--- config.mk ---
export PLATFORM = ihp-sg13g2
export DESIGN_NAME = phase_timer
export DESIGN_NICKNAME = d
export VERILOG_FILES = /design/src/rtl/phase_timer_pkg.sv /design/src/rtl/phase_down_counter.sv /design/src/rtl/phase_timer.sv
export SDC_FILE = /design/constraint.sdc
export NUM_CORES = 1
export LEC_CHECK = 0
export BUFFER_PORTS_ARGS = -buffer_cell sg13g2_buf_2
export CORE_AREA = 18 18 81 84
export DETAILED_ROUTE_END_ITERATION = 10
export DIE_AREA = 0 0 99 102
export GPL_TIMING_DRIVEN = 0
export PLACE_DENSITY = 0.53
export SYNTH_ARGS = -nofsm -noshare
export SYNTH_HDL_FRONTEND = slang
export SYNTH_SLANG_ARGS = --single-unit
--- constraint.sdc ---
create_clock -name clk -period 2.49 [get_ports clk]
set_input_delay 0.249 -clock clk [delete_from_list [all_inputs] [get_ports clk]]
set_output_delay 0.249 -clock clk [all_outputs]
set_load 0.005 [all_outputs]
--- src/rtl/phase_timer_pkg.sv ---
// Shared types and default durations for the traffic-light phase timer.
package phase_timer_pkg;

   localparam logic [1:0] MODE_SHORT  = 2'b00;
   localparam logic [1:0] MODE_LONG   = 2'b01;
   localparam logic [1:0] MODE_YELLOW = 2'b10;
   localparam logic [1:0] MODE_CUSTOM = 2'b11;

   localparam int unsigned DEF_SHORT_CNT  = 7;
   localparam int unsigned DEF_LONG_CNT   = 31;
   localparam int unsigned DEF_YELLOW_CNT = 3;

   typedef enum logic [1:0] {
      ST_IDLE = 2'd0,
      ST_RUN  = 2'd1,
      ST_DONE = 2'd2
   } state_e;

endpackage

--- src/rtl/phase_down_counter.sv ---
// CNT_W-bit down-counter with synchronous load, decrement enable and zero flag.
module phase_down_counter #(
   parameter int CNT_W = 8
) (
   input  logic             clk,
   input  logic             rst,
   input  logic             load_i,
   input  logic [CNT_W-1:0] load_val_i,
   input  logic             dec_i,
   output logic [CNT_W-1:0] count_o,
   output logic             zero_o
);

   logic [CNT_W-1:0] count_q, count_d;

   always_comb begin
      count_d = count_q;
      if (load_i) begin
         count_d = load_val_i;
      end else if (dec_i) begin
         count_d = count_q - 1'b1;
      end
   end

   always_ff @(posedge clk or posedge rst) begin
      if (rst) begin
         count_q <= '0;
      end else begin
         count_q <= count_d;
      end
   end

   assign count_o = count_q;
   assign zero_o  = (count_q == '0);

endmodule

--- src/rtl/phase_timer.sv ---
// Phase-duration timer: FSM, duration select and sticky/pulse outputs.
// Optional periodic reload on expiry when PHASE_TIMER_AUTO_RELOAD_EN is defined.
module phase_timer
   import phase_timer_pkg::*;
#(
   parameter int          CNT_W      = 8,
   parameter int unsigned SHORT_CNT  = DEF_SHORT_CNT,
   parameter int unsigned LONG_CNT   = DEF_LONG_CNT,
   parameter int unsigned YELLOW_CNT = DEF_YELLOW_CNT
) (
   input  logic             clk,
   input  logic             rst,
   input  logic             st,
   input  logic [1:0]       mode,
   input  logic [CNT_W-1:0] load_val,
   input  logic             hold,
   output logic             y,
   output logic             done_pulse,
   output logic             busy,
   output logic [CNT_W-1:0] count
);

   if (CNT_W < 2) begin : g_width_chk
      $error("phase_timer: CNT_W must be at least 2");
   end

   if (((SHORT_CNT >> CNT_W) != 0) || ((LONG_CNT >> CNT_W) != 0) ||
       ((YELLOW_CNT >> CNT_W) != 0)) begin : g_trunc_chk
      $warning("phase_timer: duration parameter truncated to CNT_W bits");
   end

   localparam logic [CNT_W-1:0] SHORT_T  = CNT_W'(SHORT_CNT);
   localparam logic [CNT_W-1:0] LONG_T   = CNT_W'(LONG_CNT);
   localparam logic [CNT_W-1:0] YELLOW_T = CNT_W'(YELLOW_CNT);

   state_e           state_q, state_d;
   logic [CNT_W-1:0] term_q, term_d;
   logic             y_q, y_d;
   logic             done_q, done_d;
   logic [CNT_W-1:0] sel_term;
   logic             cnt_load, cnt_dec, cnt_zero;
   logic [CNT_W-1:0] cnt_load_val;

   always_comb begin
      case (mode)
         MODE_SHORT:  sel_term = SHORT_T;
         MODE_LONG:   sel_term = LONG_T;
         MODE_YELLOW: sel_term = YELLOW_T;
         default:     sel_term = load_val;
      endcase
   end

   always_comb begin
      state_d      = state_q;
      term_d       = term_q;
      y_d          = y_q;
      done_d       = 1'b0;
      cnt_load     = 1'b0;
      cnt_load_val = term_q;
      cnt_dec      = 1'b0;
      if (st) begin
         term_d       = sel_term;
         cnt_load     = 1'b1;
         cnt_load_val = sel_term;
         y_d          = 1'b0;
         state_d      = ST_RUN;
      end else if (state_q == ST_RUN && !hold) begin
         if (cnt_zero) begin
            y_d    = 1'b1;
            done_d = 1'b1;
`ifdef PHASE_TIMER_AUTO_RELOAD_EN
            cnt_load = 1'b1;
`else
            state_d  = ST_DONE;
`endif
         end else begin
            cnt_dec = 1'b1;
         end
      end
   end

   always_ff @(posedge clk or posedge rst) begin
      if (rst) begin
         state_q <= ST_IDLE;
         term_q  <= '0;
         y_q     <= 1'b0;
         done_q  <= 1'b0;
      end else begin
         state_q <= state_d;
         term_q  <= term_d;
         y_q     <= y_d;
         done_q  <= done_d;
      end
   end

   phase_down_counter #(.CNT_W(CNT_W)) u_cnt (
      .clk        (clk),
      .rst        (rst),
      .load_i     (cnt_load),
      .load_val_i (cnt_load_val),
      .dec_i      (cnt_dec),
      .count_o    (count),
      .zero_o     (cnt_zero)
   );

   assign y          = y_q;
   assign done_pulse = done_q;
   assign busy       = (state_q == ST_RUN);

endmodule
==> results of run 1 <==
==> final timing paths <==
check                                   end  slack [ns]              from
setup / recovery                 state_q[0]        1.40  u_cnt.count_o[2]
hold / removal             u_cnt.count_o[5]        0.24       load_val[5]
setup reg to reg                 state_q[0]        1.40  u_cnt.count_o[2]
hold reg to reg                  state_q[1]        0.32        state_q[1]
max in group asynchronous  u_cnt.count_o[4]        1.82               rst
min in group asynchronous  u_cnt.count_o[1]        0.35               rst
==> per-stage QoR <==
stage | area [um^2] | cells
detailed placement | 1404 | 104
finish | 1437 | 108
global route | 1437 | 108
floorplan | 1172 | 78
CTS | 1437 | 108
global placement | 1390 | 102
==> synth_stat cells (all sizes together) <==
| library cell | count |
|---|---|
| nor4 | 2 |
| a22oi | 5 |
| a221oi | 1 |
| buf | 1 |
| and2 | 2 |
| or2 | 2 |
| nand2 | 4 |
| or4 | 1 |
| dfrbpq | 11 |
| nand2b | 2 |
| inv | 12 |
| o21ai | 7 |
| nand3b | 3 |
| a21oi | 6 |
| nor3 | 1 |
| nand4 | 3 |
| or3 | 1 |
| a21o | 2 |
| mux2 | 1 |
| nand3 | 4 |
| nor2 | 7 |
==> kinds of logic (layout without fill, tap and decap cells) <==
| logic type | count (synthesis) | after routing | share of synthesized area |
|---|---|---|---|
| flip-flops | 11 | 11 | 0.4598 |
| AO/OA/AOI/OAI | 21 | 21 | 0.1810 |
| multiplexers | 1 | 1 | 0.01548 |
| buffers and inverters | 13 | 43 | 0.06503 |
| AND/OR/NAND/NOR | 32 | 32 | 0.2787 |
==> cell type report <==
type                       instances  area, um^2  share of cell area
multi-input combinational         54       557.0              0.3876
sequential                        11       538.9              0.3750
timing repair buffer              26       232.2              0.1616
inverter                          12       67.13             0.04672
clock buffer                       3       27.22             0.01894
buffer                             1       9.072            0.006313
clock inverter                     1       5.443            0.003788
==> per-layer routing <==
metal,vias up,track usage
Metal3,4,0.06392
Metal2,279,0.09920
Metal5,-,0
Metal4,0,0
Metal1,343,-
==> worst max-delay path: cells and delay by family, from the launching register on <==
kind | cells | cell delay, ns
compound gates | 1 | 0.16
flops | 1 | 0.23
simple gates | 3 | 0.59
==> report_power, final <==
| part | internal [mW] | switching [mW] |
|---|---|---|
| registers | 0.245 | 0.00878 |
| clock network | 0.0253 | 0.0383 |
| logic | 0.0228 | 0.0233 |
| total | 0.293 | 0.0704 |
==> sequential cells by signal, indices dropped and copies added, names as in the netlist <==
name           cells
state_q            2
done_pulse         1
u_cnt.count_o      8
==> results.yml, run 1 <==
critical_path:
  reg2reg_depth: 4
  crit_required_ns: 2.55
  cp.arrival_ns: 1.15
  end_kind: "register"
  critPathMaxFanout: 5
  crit_slowest_cell: "dfrbpq_1"
  critical_path.cell_chain: "nor4_2 -> and2_1 -> nand4_1 -> a21o_1"
  start_kind: "register"
  critPathKind: "reg2reg"
  slowest_delay_ns: 0.23
global_routing:
  grt_max_degree: 9
  grt_pass1_wl_mm: 4.291
  antenna_found_initial: 0
  grt_util_all_layers: 0.03995
  grt-ovfl-total: 0
  grt_pass1_vias: 692
route:
  drt_iter0_drc: 67
  antenna_left: 0
  highest_layer: "Metal4"
  vias: 626
  firstDrtPassIters: 4
  routed_via_density: 5.796
  drcViolationCount: 0
  wl_per_cell_um: 24.47
  wl_metal2_mm: 1.369
  route.metal3.wl_mm: 1.252
  dr_wl_metal4_um: 21
  wl_mm: 2.643
power_and_ir_drop:
  cellLeakagePower_nw: 162.6
  powerDensity_nw_per_um2: 252.8
  power.total_mw: 0.3633
  ir_drop_v: 0.001001
clock_network:
  postCtsHoldBufs: 0
  clk_latency_ns: 0.16
  cts_resized: 0
  htreeDepth: 1
  cts_root_buf: "buf_2"
  path_clk_slew_ns: 0.07
  cts_inserted_buffers: 3
  cts.sinks: 11
  cts_tree: "built"
  postCtsSetupBuffers: 0
  cts_buffer_depth: 2
timing:
  whs_ns: 0.2401
  tightest_slew_ns: 0.2514
  period_needed_ns: 1.089
  timing.fmax_mhz: 918.6
  finalWorstSetupSlack_ns: 1.401
  period_share: 0.4372
  slew_viol_final: 0
  hold_violations: 0
  rsz0062_at_grt: "false"
  drv_fanout: 0
  setup_violations: 0
  relSlewSlack: 0.8997
  setup_tns_ns: 0
  clock_skew_ns: 0.001605
synth:
  synth_top_area_cell: "dfrbpq_1"
  ys_seq_elements: 11
  ys_warn_count: 1
  synth.avg_cell_area_um2: 15.03
  synth_cells: 78
  synth_cell_types: 23
  yosys-top-cells-area: "dfrbpq_1 46%, o21ai_1 5.4%, inv_1 5.1%"
  synth_top_area_frac: 0.4598
  synth_area_um2: 1172
  ys_seq_area_frac: 0.4598
  syn_nets: 92
layout:
  drive_gt1_frac: 0.3056
  final_cell_mix: "28 x buf_2, 12 x inv_1, 11 x dfrbpq_1, 7 x o21ai_1"
  syn2layout_area_growth_pct: 22.60
  layout_commonest_cell: "buf_2"
  fill_cells: 285
  utilization: 0.3584
  n_antenna_cell: 0
  fin_nets: 123
die:
  dieArea_um2: 10100
  initial_core_util: 0.2923
  die_w_um: 99
  nWellTaps: 0
  die_y_um: 102
  placeableCoreArea_um2: 4010
  ios: 25
  row_count: 17
status:
  status: "finished, final reports clean"
worst_hold_path:
  hp-class: "in2reg"
  hold_depth: 3
flow_run:
  cap_violations: 0
placed_design:
  port_buffers: 24
  place_congestion: 0.5183
  dp_slack_ns: 1.423
  place_hpwl_mm: 2.189
(Power assumes the default switching activity.)
==> run 2: changes to the inputs <==
==> constraint.sdc (replaced) <==
create_clock -name clk -period 1.1 [get_ports clk]
set_input_delay 0.11 -clock clk [delete_from_list [all_inputs] [get_ports clk]]
set_output_delay 0.11 -clock clk [all_outputs]
set_load 0.005 [all_outputs]
==> run 2 against run 1 <==
Against the previous run: worst setup slack got worse by 1.3 ns; fmax rose by 5.0%; register-to-register slack got worse by 1.3 ns; sequential power grew 130%; final area increased by 2.1%; non-clock buffer count increased by 3; flip-flop and latch count unchanged; combinational power up 130%; critical endpoint unchanged.
==> results.yml, run 2 (synthesized netlist as in run 1, its figures left out) <==
status:
  status: "finished, final reports clean"
timing:
  slew_viol_final: 0
  period_needed_ns: 1.037
  period_share: 0.9427
  timing.fmax_mhz: 964.3
  setup_violations: 0
  relSlewSlack: 0.8988
  tightest_slew_ns: 0.2538
  hold_violations: 0
  whs_ns: 0.09861
  clock_skew_ns: 0.0004702
  drv_fanout: 0
die:
  dieArea_um2: 10100
  die_w_um: 99
  initial_core_util: 0.2923
  nWellTaps: 0
  placeableCoreArea_um2: 4010
  die_y_um: 102
  ios: 25
  row_count: 17
critical_path:
  start_kind: "register"
  crit_slowest_cell: "dfrbpq_1"
  cp_num_buf_inv: 1
  slowest_delay_ns: 0.22
  critical_path.cell_chain: "nor4_2 -> and2_1 -> nand4_1 -> buf_2 -> a21o_1"
  r2r-end: "state_q[0]"
  critPathKind: "reg2reg"
  cp_top_family: "simple AND/OR/NAND/NOR gates"
  critPathMaxFanout: 4
  r2r_slack_ns: 0.06
  cp.arrival_ns: 1.10
  end_kind: "register"
  crit_required_ns: 1.16
  reg2reg_depth: 5
  rr_startpoint: "u_cnt.count_o[5]"
clock_network:
  postCtsHoldBufs: 0
  cts_tree: "built"
  cts_root_buf: "buf_2"
  cts_inserted_buffers: 3
  cts_buffer_depth: 2
  path_clk_slew_ns: 0.07
  clk_latency_ns: 0.17
  htreeDepth: 1
  cts.sinks: 11
layout:
  fill_cells: 284
  fin_nets: 126
  layout_commonest_cell: "buf_2"
  syn2layout_area_growth_pct: 25.23
  final_cell_mix: "29 x buf_2, 12 x inv_1, 11 x dfrbpq_1, 7 x o21ai_1"
  largest_reg_flops: 8
  utilization: 0.3661
  n_antenna_cell: 0
  drive_gt1_frac: 0.3153
global_routing:
  grt-ovfl-total: 0
  gr-usage-metal3: 0.06392
  antenna_found_initial: 0
  grt_max_degree: 9
  busiest_layer: "Metal2"
  grt_pass1_vias: 692
  grtUsagemetal2: 0.09920
  grt_util_all_layers: 0.03995
  grtUsagemetal4: 0
  grt_pass1_wl_mm: 4.291
route:
  wl_mm: 2.696
  wl_per_cell_um: 24.29
  antenna_left: 0
  routed_via_density: 5.757
  vias: 639
  drcViolationCount: 0
  drt_iter0_drc: 70
  firstDrtPassIters: 4
placed_design:
  place_congestion: 0.5183
  place_hpwl_mm: 2.189
  port_buffers: 24
power_and_ir_drop:
  cellLeakagePower_nw: 161.2
  power.total_mw: 0.8260
  ir_drop_v: 0.002266
  powerDensity_nw_per_um2: 562.7
flow_run:
  cap_violations: 0
worst_hold_path:
  hp-class: "in2reg"
  hold_path_end: "u_cnt.count_o[5]"
  hold_start: "load_val[5]"
  hold_depth: 3
-- run 2: worst register-to-register path, stage delays in order, from the launching register on --
cell	delay [ns]
dfrbpq_1	0.22
nor4_2	0.21
and2_1	0.17
nand4_1	0.10
buf_2	0.12
a21o_1	0.11
-- run 2: power by group --
part | switching [mW] | internal [mW] | total (mW)
combinational | 0.0535 | 0.0527 | 0.106
clock | 0.0884 | 0.0574 | 0.146
sequential | 0.0203 | 0.553 | 0.574
-- run 2: how the worst max path moves through the flow --
stage / slack [ns] / to / cells after the start / startpoint
5_1_grt: -0.02 / state_q[0] / 5 / u_cnt.count_o[5]
3_5_place_dp: 0.03 / state_q[0] / 4 / u_cnt.count_o[2]
4_1_cts: 0.01 / state_q[0] / 4 / u_cnt.count_o[2]
2_1_floorplan: 0.18 / state_q[0] / 4 / u_cnt.count_o[2]
3_3_place_gp: 0.05 / state_q[0] / 4 / u_cnt.count_o[2]
6_report: 0.06 / state_q[0] / 5 / u_cnt.count_o[5]
-- run 2: stage by stage --
step	instance area [um^2]	setup TNS, ns	cells	setup WS (ns)
2_1_floorplan	1172	0	78	0.1803
3_3_place_gp	1390	0	102	0.05110
3_5_place_dp	1404	0	104	0.03325
4_1_cts	1437	0	108	0.01489
5_1_grt	1468	-0.02570	111	-0.01981
6_report	1468	0	111	0.06301
-- run 2: metal layers --
layer / part of all wire / routed length (um)
Metal5: 0 / 0
Metal4: 0.0082 / 22
Metal3: 0.48 / 1282
Metal2: 0.52 / 1391
-- run 2: repair_timing --
action                                  in CTS  in global routing
setup buffers                                0                  3
endpoints found under the setup margin       0                  4
resized for setup                            0                  0
-- run 2: area by class of cell --
class	count	area, um^2	area share
plain buffers	1	9.072	0.006180
clock buffers	3	27.22	0.01854
flip-flops and latches	11	538.9	0.3671
repair buffers	29	263.1	0.1792
clock inverters	1	5.443	0.003708
multi-input cells	54	557.0	0.3795
inverters	12	67.13	0.04574
==> run 3: changes to the inputs <==
--- a/config.mk
+++ b/config.mk
@@ -11,6 +11,7 @@
 export DIE_AREA = 0 0 99 102
 export GPL_TIMING_DRIVEN = 0
 export PLACE_DENSITY = 0.53
+export SETUP_SLACK_MARGIN = 0.1
 export SYNTH_ARGS = -nofsm -noshare
 export SYNTH_HDL_FRONTEND = slang
 export SYNTH_SLANG_ARGS = --single-unit
==> run 3 against run 2 <==
Against the previous run: final cell count increased by 6.3%; non-clock buffer count increased by 7; core utilization increased by 1.7 points; die area unchanged; first-iteration DRC count increased by 11%; critical endpoint is now u_cnt.count_o[6]; register-to-register slack improved by 0.04 ns; worst setup slack improved by 0.045 ns; highest routed layer unchanged; largest cell class unchanged; power increased by 1.3%; final area increased by 4.6%.
==> results.yml, run 3 (synthesized netlist as in run 1, its figures left out) <==
route:
  drt_iter0_drc: 78
  vias: 664
  wl_mm: 2.781
  firstDrtPassIters: 4
  routed_via_density: 5.627
  wl_per_cell_um: 23.57
  antenna_left: 0
  drcViolationCount: 0
clock_network:
  cts_inserted_buffers: 3
  path_clk_slew_ns: 0.07
  cts.sinks: 11
  clk_latency_ns: 0.17
  cts_root_buf: "buf_2"
  htreeDepth: 1
  cts_buffer_depth: 2
  cts_tree: "built"
  postCtsHoldBufs: 0
die:
  ios: 25
  initial_core_util: 0.2923
  die_w_um: 99
  die_y_um: 102
  dieArea_um2: 10100
  placeableCoreArea_um2: 4010
  row_count: 17
  nWellTaps: 0
placed_design:
  place_congestion: 0.5183
  place_hpwl_mm: 2.189
  port_buffers: 24
layout:
  n_antenna_cell: 0
  largest_reg_flops: 8
  fin_nets: 133
  drive_gt1_frac: 0.3559
  layout_commonest_cell: "buf_2"
  final_cell_mix: "29 x buf_2, 12 x inv_1, 10 x buf_1, 7 x o21ai_1"
  syn2layout_area_growth_pct: 30.96
global_routing:
  grt_pass1_wl_mm: 4.348
  grt_max_degree: 9
  grt_pass1_vias: 710
  antenna_found_initial: 0
  grt-ovfl-total: 0
  grt_util_all_layers: 0.04026
timing:
  tightest_slew_ns: 0.2586
  period_needed_ns: 0.9921
  relSlewSlack: 0.8969
  rsz0062_at_grt: "true"
  drv_fanout: 0
  period_share: 0.9019
  timing.fmax_mhz: 1008
  hold_violations: 0
  clock_skew_ns: 0.001512
  slew_viol_final: 0
  setup_violations: 0
  setup_tns_ns: 0
critical_path:
  end_kind: "register"
  slowest_delay_ns: 0.21
  critical_path.cell_chain: "nor4_2 -> buf_1 -> nand4_1 -> buf_1 -> nand3_1 -> a22oi_1"
  cp.arrival_ns: 1.04
  start_kind: "register"
  crit_top_cell: "buf_1"
  critPathMaxFanout: 4
  critPathKind: "reg2reg"
  crit_slowest_cell: "dfrbpq_2"
  crit_required_ns: 1.15
status:
  status: "finished, final reports clean"
flow_run:
  cap_violations: 0
power_and_ir_drop:
  power.total_mw: 0.8369
  powerDensity_nw_per_um2: 545.2
  cellLeakagePower_nw: 158.6
  ir_drop_v: 0.002425
worst_hold_path:
  hp-class: "in2reg"
==> run 3: metrics by stage <==
step | utilization | cell area, um^2 | setup slack [ns] | hold slack, ns | cells
final | 0.3828 | 1535 | 0.1079 | 0.09789 | 118
after global routing | 0.3828 | 1535 | 0.04925 | 0.09780 | 118
after floorplan | - | 1172 | 0.1803 | 0.2056 | 78
after CTS | 0.3638 | 1459 | 0.1075 | 0.09844 | 111
after global placement | 0.3466 | 1390 | 0.05110 | 0.2816 | 102
after detailed placement | 0.3502 | 1404 | 0.03325 | 0.2829 | 104
==> run 3: per-layer routing <==
layer   routed length [um]  vias to the layer above  track usage  share of wire
Metal1                   -                      361            -              -
Metal2                1448                      301      0.09920           0.52
Metal4                  14                        0            0         0.0050
Metal3                1318                        2      0.06503           0.47
Metal5                   0                        -            0              0
==> run 3: final timing paths <==
path                                     to              from  depth (start not counted)  slack [ns]
setup / recovery           u_cnt.count_o[6]  u_cnt.count_o[4]                          6        0.11
hold reg to reg                  state_q[1]        state_q[1]                          2        0.33
setup reg to reg           u_cnt.count_o[6]  u_cnt.count_o[4]                          6        0.11
max in group asynchronous        state_q[1]               rst                          3        0.57
min in group asynchronous  u_cnt.count_o[1]               rst                          2        0.21
hold / removal             u_cnt.count_o[5]       load_val[5]                          3         0.1
==> run 3: power by group <==
| group | internal [mW] | switching, mW |
|---|---|---|
| clock | 0.0574 | 0.0880 |
| combinational | 0.0563 | 0.0558 |
| sequential | 0.560 | 0.0193 |
| total | 0.674 | 0.163 |
==> run 3: timing repair <==
action,4_1_cts,5_1_grt
endpoints found under the setup margin,3,10
setup buffers,3,7
resized for setup,0,7
pin swaps,3,5
==> run 3: area by class of cell <==
class,count,area (um^2)
Buffer,1,9.072
Sequential cell,11,549.8
Clock inverter,1,5.443
Clock buffer,3,27.22
Timing Repair Buffer,36,313.9
Multi-Input combinational cell,54,562.5
Fill cell,276,2475
Inverter,12,67.13
==> run 3: critical path: cells and delay by family, from the launching register on <==
| family | cells | cell delay [ns] |
|---|---|---|
| AND/OR/NAND/NOR | 3 | 0.39 |
| buffers and inverters | 2 | 0.22 |
| flip-flops | 1 | 0.21 |
| AO/OA/AOI/OAI | 1 | 0.06 |
